$ cat src/rtl/imem_boot_ctrl.sv
// -----------------------------------------------------------------------------
// imem_boot_ctrl
//   Boot controller for a 64 x 32-bit instruction memory. On start it
//   optionally clears the memory, then packs loader bytes into 32-bit words
//   and writes them at ascending addresses. When the program is loaded it
//   releases the CPU and hands the memory address bus over to the fetch port.
//
// Configuration macro:
//   IMEM_BOOT_CLEAR_EN  defined   -> 64-cycle CLEAR pass before loading
//                       undefined -> start goes straight to LOAD; words not
//                                    loaded keep their previous contents
//
// Parameter:
//   BIG_ENDIAN  1: first byte of a word lands in [31:24]; 0: in [7:0]
//
// Ports:
//   clk_i        clock, all state changes on the rising edge
//   rst_ni       asynchronous active-low reset
//   start_i      single-cycle boot request (honoured in IDLE and RUN)
//   ld_valid_i   loader byte valid
//   ld_data_i    loader byte
//   ld_last_i    final byte of the program (qualified by ld_valid_i)
//   ld_ready_o   byte accepted this cycle when ld_valid_i is high
//   fetch_a_i    CPU fetch word address (routed to mem_a_o in RUN)
//   mem_a_o      instruction memory word address
//   mem_we_o     instruction memory write enable
//   mem_wd_o     instruction memory write data
//   cpu_rst_o    holds the CPU in reset outside RUN
//   busy_o       high in CLEAR or LOAD
//   done_o       one-cycle pulse in the first RUN cycle
//   ovf_o        sticky: program exceeded 64 words
//   word_cnt_o   words written in the current load (0..64)
// -----------------------------------------------------------------------------
module imem_boot_ctrl #(
  parameter bit BIG_ENDIAN = 1'b1
) (
  input  logic        clk_i,
  input  logic        rst_ni,
  input  logic        start_i,
  input  logic        ld_valid_i,
  input  logic [7:0]  ld_data_i,
  input  logic        ld_last_i,
  output logic        ld_ready_o,
  input  logic [5:0]  fetch_a_i,
  output logic [5:0]  mem_a_o,
  output logic        mem_we_o,
  output logic [31:0] mem_wd_o,
  output logic        cpu_rst_o,
  output logic        busy_o,
  output logic        done_o,
  output logic        ovf_o,
  output logic [6:0]  word_cnt_o
);

  localparam logic [2:0] S_IDLE  = 3'd0;
  localparam logic [2:0] S_LOAD  = 3'd2;
  localparam logic [2:0] S_WRITE = 3'd3;
  localparam logic [2:0] S_RUN   = 3'd4;
`ifdef IMEM_BOOT_CLEAR_EN
  localparam logic [2:0] S_CLEAR = 3'd1;
  localparam logic [2:0] S_BOOT  = S_CLEAR;
`else
  localparam logic [2:0] S_BOOT  = S_LOAD;
`endif

  logic [2:0]  state_q, state_d;
  logic [1:0]  byte_idx_q, byte_idx_d;
  logic [31:0] shift_q, shift_d;
  logic [6:0]  word_cnt_q, word_cnt_d;
  logic        ovf_q, ovf_d;
  logic        last_q, last_d;   // word being written carried ld_last
  logic        done_q, done_d;
`ifdef IMEM_BOOT_CLEAR_EN
  logic [5:0]  clr_cnt_q, clr_cnt_d;
`endif

  logic [1:0]  ld_lane;
  logic        accept;

  // Byte lane that the current byte index fills; lanes not yet written stay
  // zero because the register is cleared at the start of every word.
  assign ld_lane = BIG_ENDIAN ? (2'd3 - byte_idx_q) : byte_idx_q;
  assign accept  = ld_valid_i && ld_ready_o;

  always_comb begin
    state_d    = state_q;
    byte_idx_d = byte_idx_q;
    shift_d    = shift_q;
    word_cnt_d = word_cnt_q;
    ovf_d      = ovf_q;
    last_d     = last_q;
    done_d     = 1'b0;
`ifdef IMEM_BOOT_CLEAR_EN
    clr_cnt_d  = clr_cnt_q;
`endif
    case (state_q)
      S_IDLE, S_RUN: begin
        if (start_i) begin
          state_d    = S_BOOT;
          byte_idx_d = 2'd0;
          shift_d    = 32'd0;
          word_cnt_d = 7'd0;
          ovf_d      = 1'b0;
          last_d     = 1'b0;
`ifdef IMEM_BOOT_CLEAR_EN
          clr_cnt_d  = 6'd0;
`endif
        end
      end
`ifdef IMEM_BOOT_CLEAR_EN
      S_CLEAR: begin
        clr_cnt_d = clr_cnt_q + 6'd1;
        if (clr_cnt_q == 6'd63) state_d = S_LOAD;
      end
`endif
      S_LOAD: begin
        if (accept) begin
          shift_d[{ld_lane, 3'b000} +: 8] = ld_data_i;
          byte_idx_d = byte_idx_q + 2'd1;
          if (byte_idx_q == 2'd3 || ld_last_i) begin
            state_d = S_WRITE;
            last_d  = ld_last_i;
          end
        end
      end
      S_WRITE: begin
        word_cnt_d = word_cnt_q + 7'd1;
        byte_idx_d = 2'd0;
        shift_d    = 32'd0;
        last_d     = 1'b0;
        if (last_q) begin
          state_d = S_RUN;
          done_d  = 1'b1;
        end else if (word_cnt_q == 7'd63) begin
          // 64th word written and still no ld_last: program too large
          state_d = S_RUN;
          ovf_d   = 1'b1;
          done_d  = 1'b1;
        end else begin
          state_d = S_LOAD;
        end
      end
      default: state_d = S_IDLE;
    endcase
  end

  always_ff @(posedge clk_i or negedge rst_ni) begin
    if (!rst_ni) begin
      state_q    <= S_IDLE;
      byte_idx_q <= 2'd0;
      shift_q    <= 32'd0;
      word_cnt_q <= 7'd0;
      ovf_q      <= 1'b0;
      last_q     <= 1'b0;
      done_q     <= 1'b0;
`ifdef IMEM_BOOT_CLEAR_EN
      clr_cnt_q  <= 6'd0;
`endif
    end else begin
      state_q    <= state_d;
      byte_idx_q <= byte_idx_d;
      shift_q    <= shift_d;
      word_cnt_q <= word_cnt_d;
      ovf_q      <= ovf_d;
      last_q     <= last_d;
      done_q     <= done_d;
`ifdef IMEM_BOOT_CLEAR_EN
      clr_cnt_q  <= clr_cnt_d;
`endif
    end
  end

  // Memory port mux: fetch_a_i only reaches the memory in RUN.
  always_comb begin
    mem_a_o  = word_cnt_q[5:0];
    mem_we_o = 1'b0;
    mem_wd_o = 32'd0;
    case (state_q)
`ifdef IMEM_BOOT_CLEAR_EN
      S_CLEAR: begin
        mem_a_o  = clr_cnt_q;
        mem_we_o = 1'b1;
      end
`endif
      S_WRITE: begin
        mem_we_o = 1'b1;
        mem_wd_o = shift_q;
      end
      S_RUN:   mem_a_o = fetch_a_i;
      default: ;
    endcase
  end

  assign ld_ready_o = (state_q == S_LOAD);
  assign cpu_rst_o  = (state_q != S_RUN);
`ifdef IMEM_BOOT_CLEAR_EN
  assign busy_o     = (state_q == S_CLEAR) || (state_q == S_LOAD);
`else
  assign busy_o     = (state_q == S_LOAD);
`endif
  assign done_o     = done_q;
  assign ovf_o      = ovf_q;
  assign word_cnt_o = word_cnt_q;

endmodule

$ cat config.mk
export PLATFORM = asap7
export DESIGN_NAME = imem_boot_ctrl
export DESIGN_NICKNAME = d
export VERILOG_FILES = /design/src/rtl/imem_boot_ctrl.sv
export SDC_FILE = /design/constraint.sdc
export NUM_CORES = 1
export LEC_CHECK = 0
export ABC_AREA = 1
export BUFFER_PORTS_ARGS = -buffer_cell BUFx4_ASAP7_75t_R
export CAP_MARGIN = 20
export CELL_PAD_IN_SITES_DETAIL_PLACEMENT = 2
export CELL_PAD_IN_SITES_GLOBAL_PLACEMENT = 2
export CORE_ASPECT_RATIO = 0.8
export CORE_MARGIN = 1
export CORE_UTILIZATION = 40
export CORNER = TC
export DETAILED_ROUTE_END_ITERATION = 8
export PLACE_DENSITY_LB_ADDON = 0.1
export SETUP_SLACK_MARGIN = 30.0
export SYNTH_ARGS = -nofsm -noshare
export SYNTH_HDL_FRONTEND = slang
export SYNTH_SLANG_ARGS = --single-unit
$ cat constraint.sdc
# times in ps, capacitances in fF
create_clock -name clk_i -period 796 [get_ports clk_i]
set_input_delay 79.6 -clock clk_i [delete_from_list [all_inputs] [get_ports clk_i]]
set_output_delay 79.6 -clock clk_i [all_outputs]
set_load 5 [all_outputs]
Word-level counts from Yosys, hierarchy flattened
Cells that the tools add are included.
{"block": "word_totals", "regBits": 47, "latchBits": 0, "mem_bits_rw": 0, "mem_bits_ro": 0, "out_inout_bits": 51, "elab_cells": 63, "memories": 0}
{"block": "classes", "n_addsub": 4, "n_mul": 0, "div": 0, "n_lt_le_gt_ge": 0, "n_eq_ne": 11, "shift": 2, "n_mux": 28, "bitwise": 0, "reduce_logical": 11}
{"operator": "$mux 32", "n": 3}
{"operator": "$pmux 32 s3", "n": 1}
{"operator": "$bwmux 32", "n": 1}
{"operator": "$shift 8x7->32 const A", "n": 1}
{"operator": "$shiftx 8x7->32", "n": 1}
{"operator": "$mux 3", "n": 5}
{"operator": "$pmux 7 s2", "n": 1}
{"operator": "$mux 1", "n": 9}
{"operator": "$pmux 3 s3", "n": 1}
{"operator": "$reduce_and 4->1", "n": 2}
{"operator": "$add 7x1->7 const B", "n": 1}
{"operator": "$eq 7x6->1 const B", "n": 1}
{"operator": "$mux 7", "n": 1}
{"operator": "$neg 5->7", "n": 1}
{"operator": "$eq 3x2->1 const B", "n": 2}
{"operator": "$mux 6", "n": 1}
{"operator": "$ne 2x2->1 const B", "n": 3}
{"operator": "$pmux 2 s3", "n": 1}
{"operator": "$reduce_and 3->1", "n": 2}
{"operator": "$mux 2", "n": 2}
{"operator": "$ne 2x1->1 const B", "n": 2}
{"operator": "$eq 3x3->1 const B", "n": 1}
{"operator": "$logic_not 3->1", "n": 1}
{"operator": "$ne 3x3->1 const B", "n": 1}
{"operator": "11 further kinds", "n": 11}

Longest topological paths before layout
Gate-level depths: netlist of the first run.
{"block": "depth", "depth_word": 6, "depth_mapped": 8, "ltp_nobuf": 7}

Worst setup path before layout of the first run
Ideal clock, no wire load.
{"block": "synth_timing", "kind": "reg2out", "from": "reg state_q[1]", "to": "out mem_a_o[3]", "arrival_time_ps": 234.0, "required_ps": 716.4, "setup_slack_ps": 482.4, "path_stages_with_launch": 6, "path_cell_list": "DFFASRHQNx1 -> INVx3 -> OR3x1 -> BUFx2 -> NAND2x1 -> OA21x2"}
{"block": "synth_between", "elab_chain_cells": 2}
{"item": "start: declaration", "line": "66", "source": "logic [2:0] state_q, state_d;"}
{"item": "start signal: assignment", "line": "160", "source": "state_q <= state_d;"}
{"item": "$eq 3x3->1", "line": "178", "source": "case (state_q)"}
{"item": "$mux 6", "line": "178"}
{"item": "end: declaration", "line": "45", "source": "output logic [5:0] mem_a_o,"}
Every way passes these cells.

Worst setup path in the final report of the first run
{"block": "layout_timing", "from": "reg state_q[1]", "to": "out mem_wd_o[31]"}
{"block": "layout_between", "elab_chain_cells": 2}
{"item": "$eq 3x2->1", "line": "178"}
{"item": "$mux 32", "line": "178"}
{"item": "end: declaration", "line": "47", "source": "output logic [31:0] mem_wd_o,"}
Every way passes these cells.

==> qor.csv, run 1 <==
stage,metric,value,unit
placed_design,Port Buffers,69,
clock_tree,htree depth,2,
floorplan,Ports,70,
logic_synthesis,Synth Flop Type,DFFASRHQNx1,
finish,nets@finish,464,
sta,setup TNS,0,ps
logic_synthesis,cell count after synthesis,339,
logic_synthesis,"flops & latches, synth",47,
logic_synthesis,sequential share of the synthesized area,37.3,%
floorplan,Cell Rows,35,
placed_design,Final HPWL DP,751,µm
worst_setup_path,Crit. path cell count,6,
grt,largest net degree at the start of global routing,48,
power,Overall Power,0.000403,W
worst_setup_path,Setup crit end kind,output port,
logic_synthesis,ys async rst share,100,%
worst_setup_path,WP data arrival,384,ps
worst_setup_path,CP peak stage delay,86,ps
sta,Final min period,463,ps
worst_setup_path,Reg2Reg Depth,6,
sta,Max Fclk,2160,MHz
finish,share of cells above drive strength 1,37.9,%
drt,Detailed Route Iter0 Violations,62,
drt,DRC viols,0,
sta,max_slew headroom,24.0,%
worst_hold_path,Hold Path Class,input port to asynchronous set/reset pin,
clock_tree,CTS Buf Count,5,
worst_setup_path,cells along the critical path,"INVx3, NAND2x1, NOR2x1, BUFx3, AND2x2, BUFx4",
grt,first-pass GRT wire length,1610,µm
sta,RSZ-0062 raised after global routing,no,
finish,Diodes inserted,0,
drt,antenna-violating nets left,0,
logic_synthesis,Netlist cell types,25,
worst_setup_path,startpoint types,flop,
worst_setup_path,kind of critical path,flop to output port,
worst_setup_path,CP Max Fanout,25,
worst_setup_path,Slowest cell on crit path,DFFASRHQNx1,
drt,first-pass detailed-route iteration total,2,
floorplan,Die Wd,14.2,µm
status,status,"complete, no violations",
worst_setup_path,CP bufs+invs,3,
floorplan,Die Area,168,µm²
placed_design,gp weighted congestion,0.524,
worst_setup_path,Worst Path Required,716,ps
run,maximum capacitance violations,0,
sta,Final Hold Fails,0,
sta,fin crit share,58.2,%
finish,Area Overhead vs Synth,20.7,%
power,Leakage,46.7,nW
drt,DR WL/cell,1.92,µm
worst_setup_path,"delay-heaviest family, CP",buffers and inverters,
clock_tree,hold-fix buffers at CTS,0,
sta,Least-Margin Pin Slew,243,ps
clock_tree,Worst-path clk slew,27,ps
clock_tree,Post-CTS Setup Inserts,0,
drt,WL final,992,µm
finish,"most common cell after layout, fill and taps aside",BUFx4,
finish,"commonest non-fill, non-tap cells in the layout","74 x BUFx4, 55 x INVx1, 47 x AND2x2, 47 x DFFASRHQNx1, 47 x TIEHIx1",
grt,GRT Util Overall,7.60,%
grt,vias in the first global route,3109,
drt,Via density,6.07,
clock_tree,Worst-Skew Late Latency,59,ps
clock_tree,CTS tree,built,
grt,Overflow after GRT,0,
floorplan,Starting Density,41.7,%
clock_tree,post-cts sizing count,0,
sta,worst clock skew,3.92,ps
power,Power Density,6980,mW/mm²
clock_tree,Clock Tree Buf Depth,2,
logic_synthesis,synthesized area,47.8,µm²
drt,DR vias,3133,
logic_synthesis,Mapped Avg Cell Area,0.141,µm²
floorplan,Die Ht,11.8,µm
sta,Setup Viol. Count Final,0,
power,Peak VDD IR,2.10,mV
sta,fin. max-slew vios,0,
logic_synthesis,synthesis warning total,1,
floorplan,Core ar.,115,µm²
clock_tree,CTS root buf,BUFx4,
clock_tree,Clock Sinks,47,
[kinds of logic after synthesis]
family                 after synthesis  synth area share, %
flip-flops                          47                 37.3
buffers and inverters               73                 9.66
AO/OA/AOI/OAI                       58                 13.7
AND/OR/NAND/NOR                    160                 39.3
other                                1               0.0915
[cell usage after synthesis, types with 6 or more instances]
master,number,share of area [%]
AO21x1,7,1.3
AOI21x1,6,1.5
OA21x2,7,1.5
AND2x2,47,8.6
INVx1,55,5.0
NAND2x2,30,9.1
BUFx2,7,1.1
DFFASRHQNx1,47,37
NOR2x1,13,2.4
NAND2x1,20,3.7
OAI21x1,35,8.5
NAND3x1,34,11
[sequential cells by signal, indices dropped and copies added (netlist names)]
name	flops
shift_q	32
word_cnt_o	7
state_q	3
byte_idx_q	2
done_o	1
last_q	1
ovf_o	1
[path summary, 6_finish.rpt]
kind | startpoint | to | slack, ps
worst max-delay path | state_q[1]$_DFFE_PN0P_ | mem_wd_o[31] | 333
worst min-delay path | rst_ni | shift_q[8]$_DFFE_PN0P_ | 37
worst max register to register | state_q[0]$_DFFE_PN0P_ | shift_q[23]$_DFFE_PN0P_ | 409
worst min register to register | ovf_o$_DFFE_PN0P_ | ovf_o$_DFFE_PN0P_ | 58
max in group asynchronous | rst_ni | shift_q[26]$_DFFE_PN0P_ | 724
min in group clk_i | start_i | state_q[1]$_DFFE_PN0P_ | 52
[power breakdown]
group          leakage, nW  internal, W  switching (W)  total [W]
clock                 1.07    0.0000185      0.0000235  0.0000421
sequential            7.02    0.0000814      0.0000141  0.0000956
combinational         38.6    0.0000770       0.000188   0.000265
total                 46.7     0.000177       0.000226   0.000403
[per-layer routing]
metal	track usage, %	up-vias	wire [µm]
M7	0	-	0
M6	0	0	0
M5	1.54	0	29
M4	2.71	37	74
M3	14.9	119	468
M2	18.0	1764	421
M1	-	1213	-
[metrics by stage]
| stage | setup slack [ps] | instance area [µm²] | instances | util, % | hold slack, ps |
|---|---|---|---|---|---|
| after global routing | 313 | 57.7 | 516 | 50.3 | 38.9 |
| after floorplan | 482 | 49.8 | 385 | - | 56.1 |
| after global placement | 408 | 56.9 | 508 | 49.5 | 59.3 |
| final | 333 | 57.7 | 516 | 50.3 | 36.6 |
| after CTS | 335 | 57.7 | 516 | 50.3 | 40.0 |
| after detailed placement | 404 | 56.9 | 508 | 49.5 | 58.9 |
[cell type report]
type / instances / area (µm²)
inverters: 56 / 2.48
repair buffers: 70 / 7.13
clock inverters: 1 / 0.0875
clock buffers: 7 / 0.787
multi-input cells: 218 / 25.3
well taps: 70 / 2.04
flip-flops and latches: 47 / 17.8
fillers: 766 / 57.1
tie cells: 47 / 2.06
No activity file was read; power rests on OpenSTA's default activity.
==> run 2: changes to the inputs <==
--- a/config.mk
+++ b/config.mk
@@ -12,7 +12,7 @@
 export CELL_PAD_IN_SITES_GLOBAL_PLACEMENT = 2
 export CORE_ASPECT_RATIO = 0.8
 export CORE_MARGIN = 1
-export CORE_UTILIZATION = 40
+export CORE_UTILIZATION = 37
 export CORNER = TC
 export DETAILED_ROUTE_END_ITERATION = 8
 export PLACE_DENSITY_LB_ADDON = 0.1
==> constraint.sdc (replaced) <==
# times in ps, capacitances in fF
create_clock -name clk_i -period 480 [get_ports clk_i]
set_input_delay 48 -clock clk_i [delete_from_list [all_inputs] [get_ports clk_i]]
set_output_delay 48 -clock clk_i [all_outputs]
set_load 5 [all_outputs]
==> qor.csv, run 2 (synthesis results as in run 1) <==
stage,metric,value,unit,change
status,status,"complete, no violations",,
finish,nets@finish,465,,+0.22%
drt,Via density,6.00,,-1.1%
clock_tree,CTS tree,built,,
worst_setup_path,Reg2Reg Depth,6,,unchanged
finish,"most common cell after layout, fill and taps aside",BUFx4,,
worst_setup_path,cells along the critical path,"INVx3, NAND2x1, NOR2x1, BUFx6f, AND2x2, BUFx4",,
sta,fin. max-slew vios,0,,unchanged
sta,worst clock skew,3.30,ps,-0.622 ps
finish,"commonest non-fill, non-tap cells in the layout","74 x BUFx4, 55 x INVx1, 47 x AND2x2, 47 x DFFASRHQNx1, 47 x TIEHIx1",,
finish,largest register by flop count,shift_q,,
worst_setup_path,register-to-register setup slack,104,ps,-305 ps
grt,GRT Util Overall,7.19,%,-0.42 points
power,Leakage,47.2,nW,+1.1%
placed_design,gp weighted congestion,0.528,,+0.92%
worst_setup_path,reg2reg end,shift_q[16]$_DFFE_PN0P_,,
drt,antenna-violating nets left,0,,unchanged
clock_tree,CTS root buf,BUFx4,,
floorplan,Die Ht,12.2,µm,+3.3%
grt,Overflow after GRT,0,,unchanged
sta,fin crit share,86.3,%,
power,Peak VDD IR,3.84,mV,+83%
drt,WL final,1010,µm,+1.3%
clock_tree,CTS Buf Count,5,,unchanged
finish,Diodes inserted,0,,unchanged
floorplan,Core ar.,126,µm²,+9.9%
grt,largest net degree at the start of global routing,48,,unchanged
drt,DR WL/cell,1.93,µm,+0.34%
worst_hold_path,Hold Path Class,input port to asynchronous set/reset pin,,
worst_setup_path,WP data arrival,366,ps,-17 ps
placed_design,Port Buffers,69,,unchanged
floorplan,Ports,70,,unchanged
clock_tree,Worst-path clk slew,26,ps,about the same
worst_setup_path,RR Startpoint,state_q[0]$_DFFE_PN0P_,,
worst_setup_path,Worst Path Required,432,ps,-284 ps
sta,Setup Viol. Count Final,0,,unchanged
sta,setup TNS,0,ps,unchanged
placed_design,Final HPWL DP,758,µm,+0.97%
drt,first-pass detailed-route iteration total,4,,+2
sta,Max Fclk,2410,MHz,
worst_setup_path,Setup crit end kind,output port,,
drt,DR vias,3127,,-0.19%
clock_tree,hold-fix buffers at CTS,0,,unchanged
floorplan,Starting Density,37.9,%,-3.8 points
drt,DRC viols,0,,unchanged
finish,max reg flops,32,,unchanged
run,maximum capacitance violations,0,,unchanged
sta,RSZ-0062 raised after global routing,no,,
floorplan,Cell Rows,37,,+5.7%
clock_tree,Worst-Skew Late Latency,59,ps,about the same
grt,first-pass GRT wire length,1610,µm,about the same
drt,Detailed Route Iter0 Violations,43,,-31%
floorplan,Die Area,179,µm²,+6.8%
clock_tree,Post-CTS Setup Inserts,0,,unchanged
floorplan,Die Wd,14.7,µm,+3.4%
clock_tree,Clock Sinks,47,,unchanged
worst_setup_path,Slowest cell on crit path,DFFASRHQNx1,,
finish,fin cells,521,,+0.97%
sta,Final min period,414,ps,
grt,vias in the first global route,3125,,+0.51%
finish,Area Overhead vs Synth,21.6,%,
sta,max_slew headroom,36.4,%,+12 points
clock_tree,Clock Tree Buf Depth,2,,unchanged
power,Power Density,11700,mW/mm²,+67%
sta,Final Hold Fails,0,,unchanged
worst_setup_path,startpoint types,flop,,
worst_setup_path,CP Max Fanout,24,,-4.0%
clock_tree,post-cts sizing count,0,,unchanged
worst_setup_path,CP peak stage delay,87,ps,about the same
placed_design,DP Cell Count,513,,+0.98%
clock_tree,htree depth,2,,unchanged
sta,Least-Margin Pin Slew,204,ps,-39.7 ps
worst_setup_path,kind of critical path,flop to output port,,
finish,share of cells above drive strength 1,38.0,%,+0.14 points
[run 2: routing by layer]
| layer | up-vias | part of all wire [%] | global-route usage, % | routed length [µm] |
|---|---|---|---|---|
| M1 | 1215 | - | - | - |
| M5 | 0 | 3.0 | 1.79 | 30 |
| M2 | 1765 | 45 | 17.5 | 453 |
| M7 | - | 0 | 0 | 0 |
| M6 | 0 | 0 | 0 | 0 |
| M3 | 110 | 44 | 12.9 | 445 |
| M4 | 37 | 7.6 | 3.35 | 76 |
[run 2: how the worst max path moves through the flow]
stage,end,depth (start not counted),from,slack (ps)
finish,mem_wd_o[18],6,state_q[1]$_DFFE_PN0P_,66
global route,mem_wd_o[18],6,state_q[1]$_DFFE_PN0P_,46
floorplan,mem_a_o[3],5,state_q[1]$_DFFE_PN0P_,198
CTS,mem_wd_o[18],6,state_q[1]$_DFFE_PN0P_,61
global placement,shift_q[21]$_DFFE_PN0P_,6,state_q[0]$_DFFE_PN0P_,115
detailed placement,shift_q[16]$_DFFE_PN0P_,6,state_q[0]$_DFFE_PN0P_,101
[run 2: area by class of cell]
cell class	count	area (µm²)
clock inverter	1	0.0729
tie	47	2.06
timing repair buffer	71	7.33
clock buffer	7	0.889
sequential	47	17.8
multi-input combinational	218	25.3
tap	74	2.16
fill	841	68.1
inverter	56	2.48
[run 2: report_power, final]
part / internal [W] / total, W / switching (W)
clock network: 0.0000355 / 0.0000752 / 0.0000397
logic: 0.000132 / 0.000445 / 0.000313
registers: 0.000135 / 0.000159 / 0.0000236
[run 2: critical path: cells and delay by family (launching register included)]
family	cells	cell delay [ps]
and+or+nand+nor	3	112
DFF	1	87
buffers and inverters	3	103
[run 2: per-stage QoR]
step	cell area, µm²	power [W]	setup slack, ps	hold WS, ps	util (%)
after floorplan	49.8	0.000581	198	26.8	-
after global placement	57.2	0.000607	115	58.9	45.3
after detailed placement	57.2	0.000611	101	60.6	45.3
after CTS	58.1	0.000686	60.9	7.60	46.1
after global routing	58.1	0.000710	46.0	6.29	46.1
final	58.1	0.000679	65.6	5.59	46.1
==> run 3: changes to the inputs <==
--- a/config.mk
+++ b/config.mk
@@ -8,11 +8,11 @@
 export ABC_AREA = 1
 export BUFFER_PORTS_ARGS = -buffer_cell BUFx4_ASAP7_75t_R
 export CAP_MARGIN = 20
-export CELL_PAD_IN_SITES_DETAIL_PLACEMENT = 2
-export CELL_PAD_IN_SITES_GLOBAL_PLACEMENT = 2
+export CELL_PAD_IN_SITES_DETAIL_PLACEMENT = 0
+export CELL_PAD_IN_SITES_GLOBAL_PLACEMENT = 1
 export CORE_ASPECT_RATIO = 0.8
 export CORE_MARGIN = 1
-export CORE_UTILIZATION = 37
+export CORE_UTILIZATION = 45
 export CORNER = TC
 export DETAILED_ROUTE_END_ITERATION = 8
 export PLACE_DENSITY_LB_ADDON = 0.1
==> qor.csv, run 3 (synthesis results as in run 1) <==
stage,metric,value,unit,change
clock_tree,htree depth,2,,unchanged
drt,wire length on M2,376,µm,-17%
finish,"commonest non-fill, non-tap cells in the layout","74 x BUFx4, 55 x INVx1, 47 x AND2x2, 47 x DFFASRHQNx1, 47 x TIEHIx1",,
clock_tree,CTS Buf Count,5,,unchanged
finish,largest register by flop count,shift_q,,
clock_tree,hold-fix buffers at CTS,0,,unchanged
floorplan,Ports,70,,unchanged
floorplan,Die Ht,11.2,µm,-7.8%
grt,Overflow after GRT,0,,unchanged
clock_tree,Clock Sinks,47,,unchanged
worst_setup_path,Setup crit end kind,output port,,
clock_tree,post-cts sizing count,0,,unchanged
clock_tree,Worst-Skew Late Latency,58,ps,-2 ps
finish,share of cells above drive strength 1,38.0,%,unchanged
floorplan,Core ar.,102,µm²,-19%
finish,nets@finish,465,,unchanged
drt,Detailed Route Iter0 Violations,76,,+77%
drt,DR WL/cell,1.70,µm,-12%
clock_tree,Worst-path clk slew,27,ps,about the same
grt,GRT Util Overall,7.42,%,+0.23 points
drt,WL final,873,µm,-13%
placed_design,Port Buffers,69,,unchanged
sta,worst clock skew,3.66,ps,+0.361 ps
grt,vias in the first global route,3028,,-3.1%
worst_setup_path,kind of critical path,flop to output port,,
finish,Diodes inserted,0,,unchanged
placed_design,Final HPWL DP,655,µm,-14%
floorplan,Starting Density,46.9,%,+9.0 points
drt,antenna-violating nets left,0,,unchanged
drt,DRC viols,0,,unchanged
drt,routed wl M3,388,µm,-13%
sta,fin. max-slew vios,0,,unchanged
floorplan,Cell Rows,33,,-11%
sta,Setup Viol. Count Final,0,,unchanged
run,maximum capacitance violations,0,,unchanged
drt,Via density,6.01,,about the same
worst_setup_path,CP Max Fanout,24,,unchanged
worst_setup_path,startpoint types,flop,,
floorplan,Die Area,152,µm²,-15%
power,Peak VDD IR,3.97,mV,+3.4%
finish,Area Overhead vs Synth,20.6,%,
sta,Max Fclk,2440,MHz,+1.1%
worst_setup_path,Worst Path Required,432,ps,about the same
worst_setup_path,WP data arrival,362,ps,-5 ps
sta,max_slew headroom,35.9,%,-0.48 points
grt,first-pass GRT wire length,1430,µm,-11%
status,status,"complete, no violations",,
finish,max reg flops,32,,unchanged
sta,setup TNS,0,ps,unchanged
grt,largest net degree at the start of global routing,48,,unchanged
finish,post-route cell area,57.7,µm²,-0.80%
power,Power Density,11500,mW/mm²,-1.9%
sta,Least-Margin Pin Slew,205,ps,+1.54 ps
sta,fin crit share,85.4,%,-0.97 points
clock_tree,CTS tree,built,,
finish,"most common cell after layout, fill and taps aside",BUFx4,,
placed_design,Placed Area,56.9,µm²,-0.41%
clock_tree,CTS root buf,BUFx4,,
sta,RSZ-0062 raised after global routing,no,,
power,Leakage,46.8,nW,-0.85%
worst_setup_path,Reg2Reg Depth,6,,unchanged
worst_hold_path,Hold Path Class,input port to asynchronous set/reset pin,,
drt,DR vias,3081,,-1.5%
drt,first-pass detailed-route iteration total,4,,unchanged
placed_design,gp weighted congestion,0.533,,+0.85%
sta,Final min period,410,ps,-4.66 ps
floorplan,Die Wd,13.5,µm,-8.1%
drt,M4 wire len,80,µm,+5.3%
clock_tree,Post-CTS Setup Inserts,0,,unchanged
sta,Final Hold Fails,0,,unchanged
clock_tree,Clock Tree Buf Depth,2,,unchanged
## run 3: cell type report
type	count	area [µm²]
inverters	56	2.48
flip-flops and latches	47	17.8
tie cells	47	2.06
fillers	568	44.3
well taps	66	1.92
clock inverters	2	0.146
multi-input cells	218	25.3
repair buffers	71	7.33
clock buffers	6	0.583
## run 3: through the flow
stage,utilization (%),std cells,setup slack (ps),power [W],hold WS [ps]
after floorplan,-,385,198,0.000581,26.8
after global placement,55.8,505,118,0.000602,58.7
after detailed placement,55.8,505,108,0.000606,58.3
after CTS,56.5,513,69.6,0.000666,9.16
after global routing,56.5,513,56.2,0.000689,9.80
final,56.5,513,70.3,0.000661,3.07
## run 3: path summary, 6_finish.rpt
| path | startpoint | end | slack, ps |
|---|---|---|---|
| min in group clk_i | start_i | state_q[1]$_DFFE_PN0P_ | 20 |
| worst min register to register | ovf_o$_DFFE_PN0P_ | ovf_o$_DFFE_PN0P_ | 57 |
| max in group asynchronous | rst_ni | word_cnt_o[6]$_DFFE_PN0P_ | 437 |
| worst min-delay path | rst_ni | shift_q[8]$_DFFE_PN0P_ | 3 |
| worst max register to register | state_q[0]$_DFFE_PN0P_ | shift_q[12]$_DFFE_PN0P_ | 103 |
| worst max-delay path | state_q[1]$_DFFE_PN0P_ | mem_wd_o[18] | 70 |
## run 3: power by group
group          internal (W)  switching, W   total, W  leakage (nW)
logic              0.000132      0.000309   0.000442          39.0
registers          0.000135     0.0000232   0.000158          7.02
clock network     0.0000228     0.0000384  0.0000612         0.819
total              0.000290      0.000371   0.000661          46.8
## run 3: critical path, cell delays in order (launching register included)
cell         delay (ps)
DFFASRHQNx1          87
INVx3                25
NAND2x1              16
NOR2x1               68
BUFx6f               49
AND2x2               26
BUFx4                28
## run 3: routing by layer
metal | global-route usage [%] | share of wire, % | vias to the layer above
M3 | 13.5 | 44 | 153
M7 | 0 | 0 | -
M4 | 2.73 | 9.2 | 37
M2 | 18.4 | 43 | 1676
M6 | 0 | 0 | 0
M5 | 1.83 | 3.1 | 0
M1 | - | - | 1215
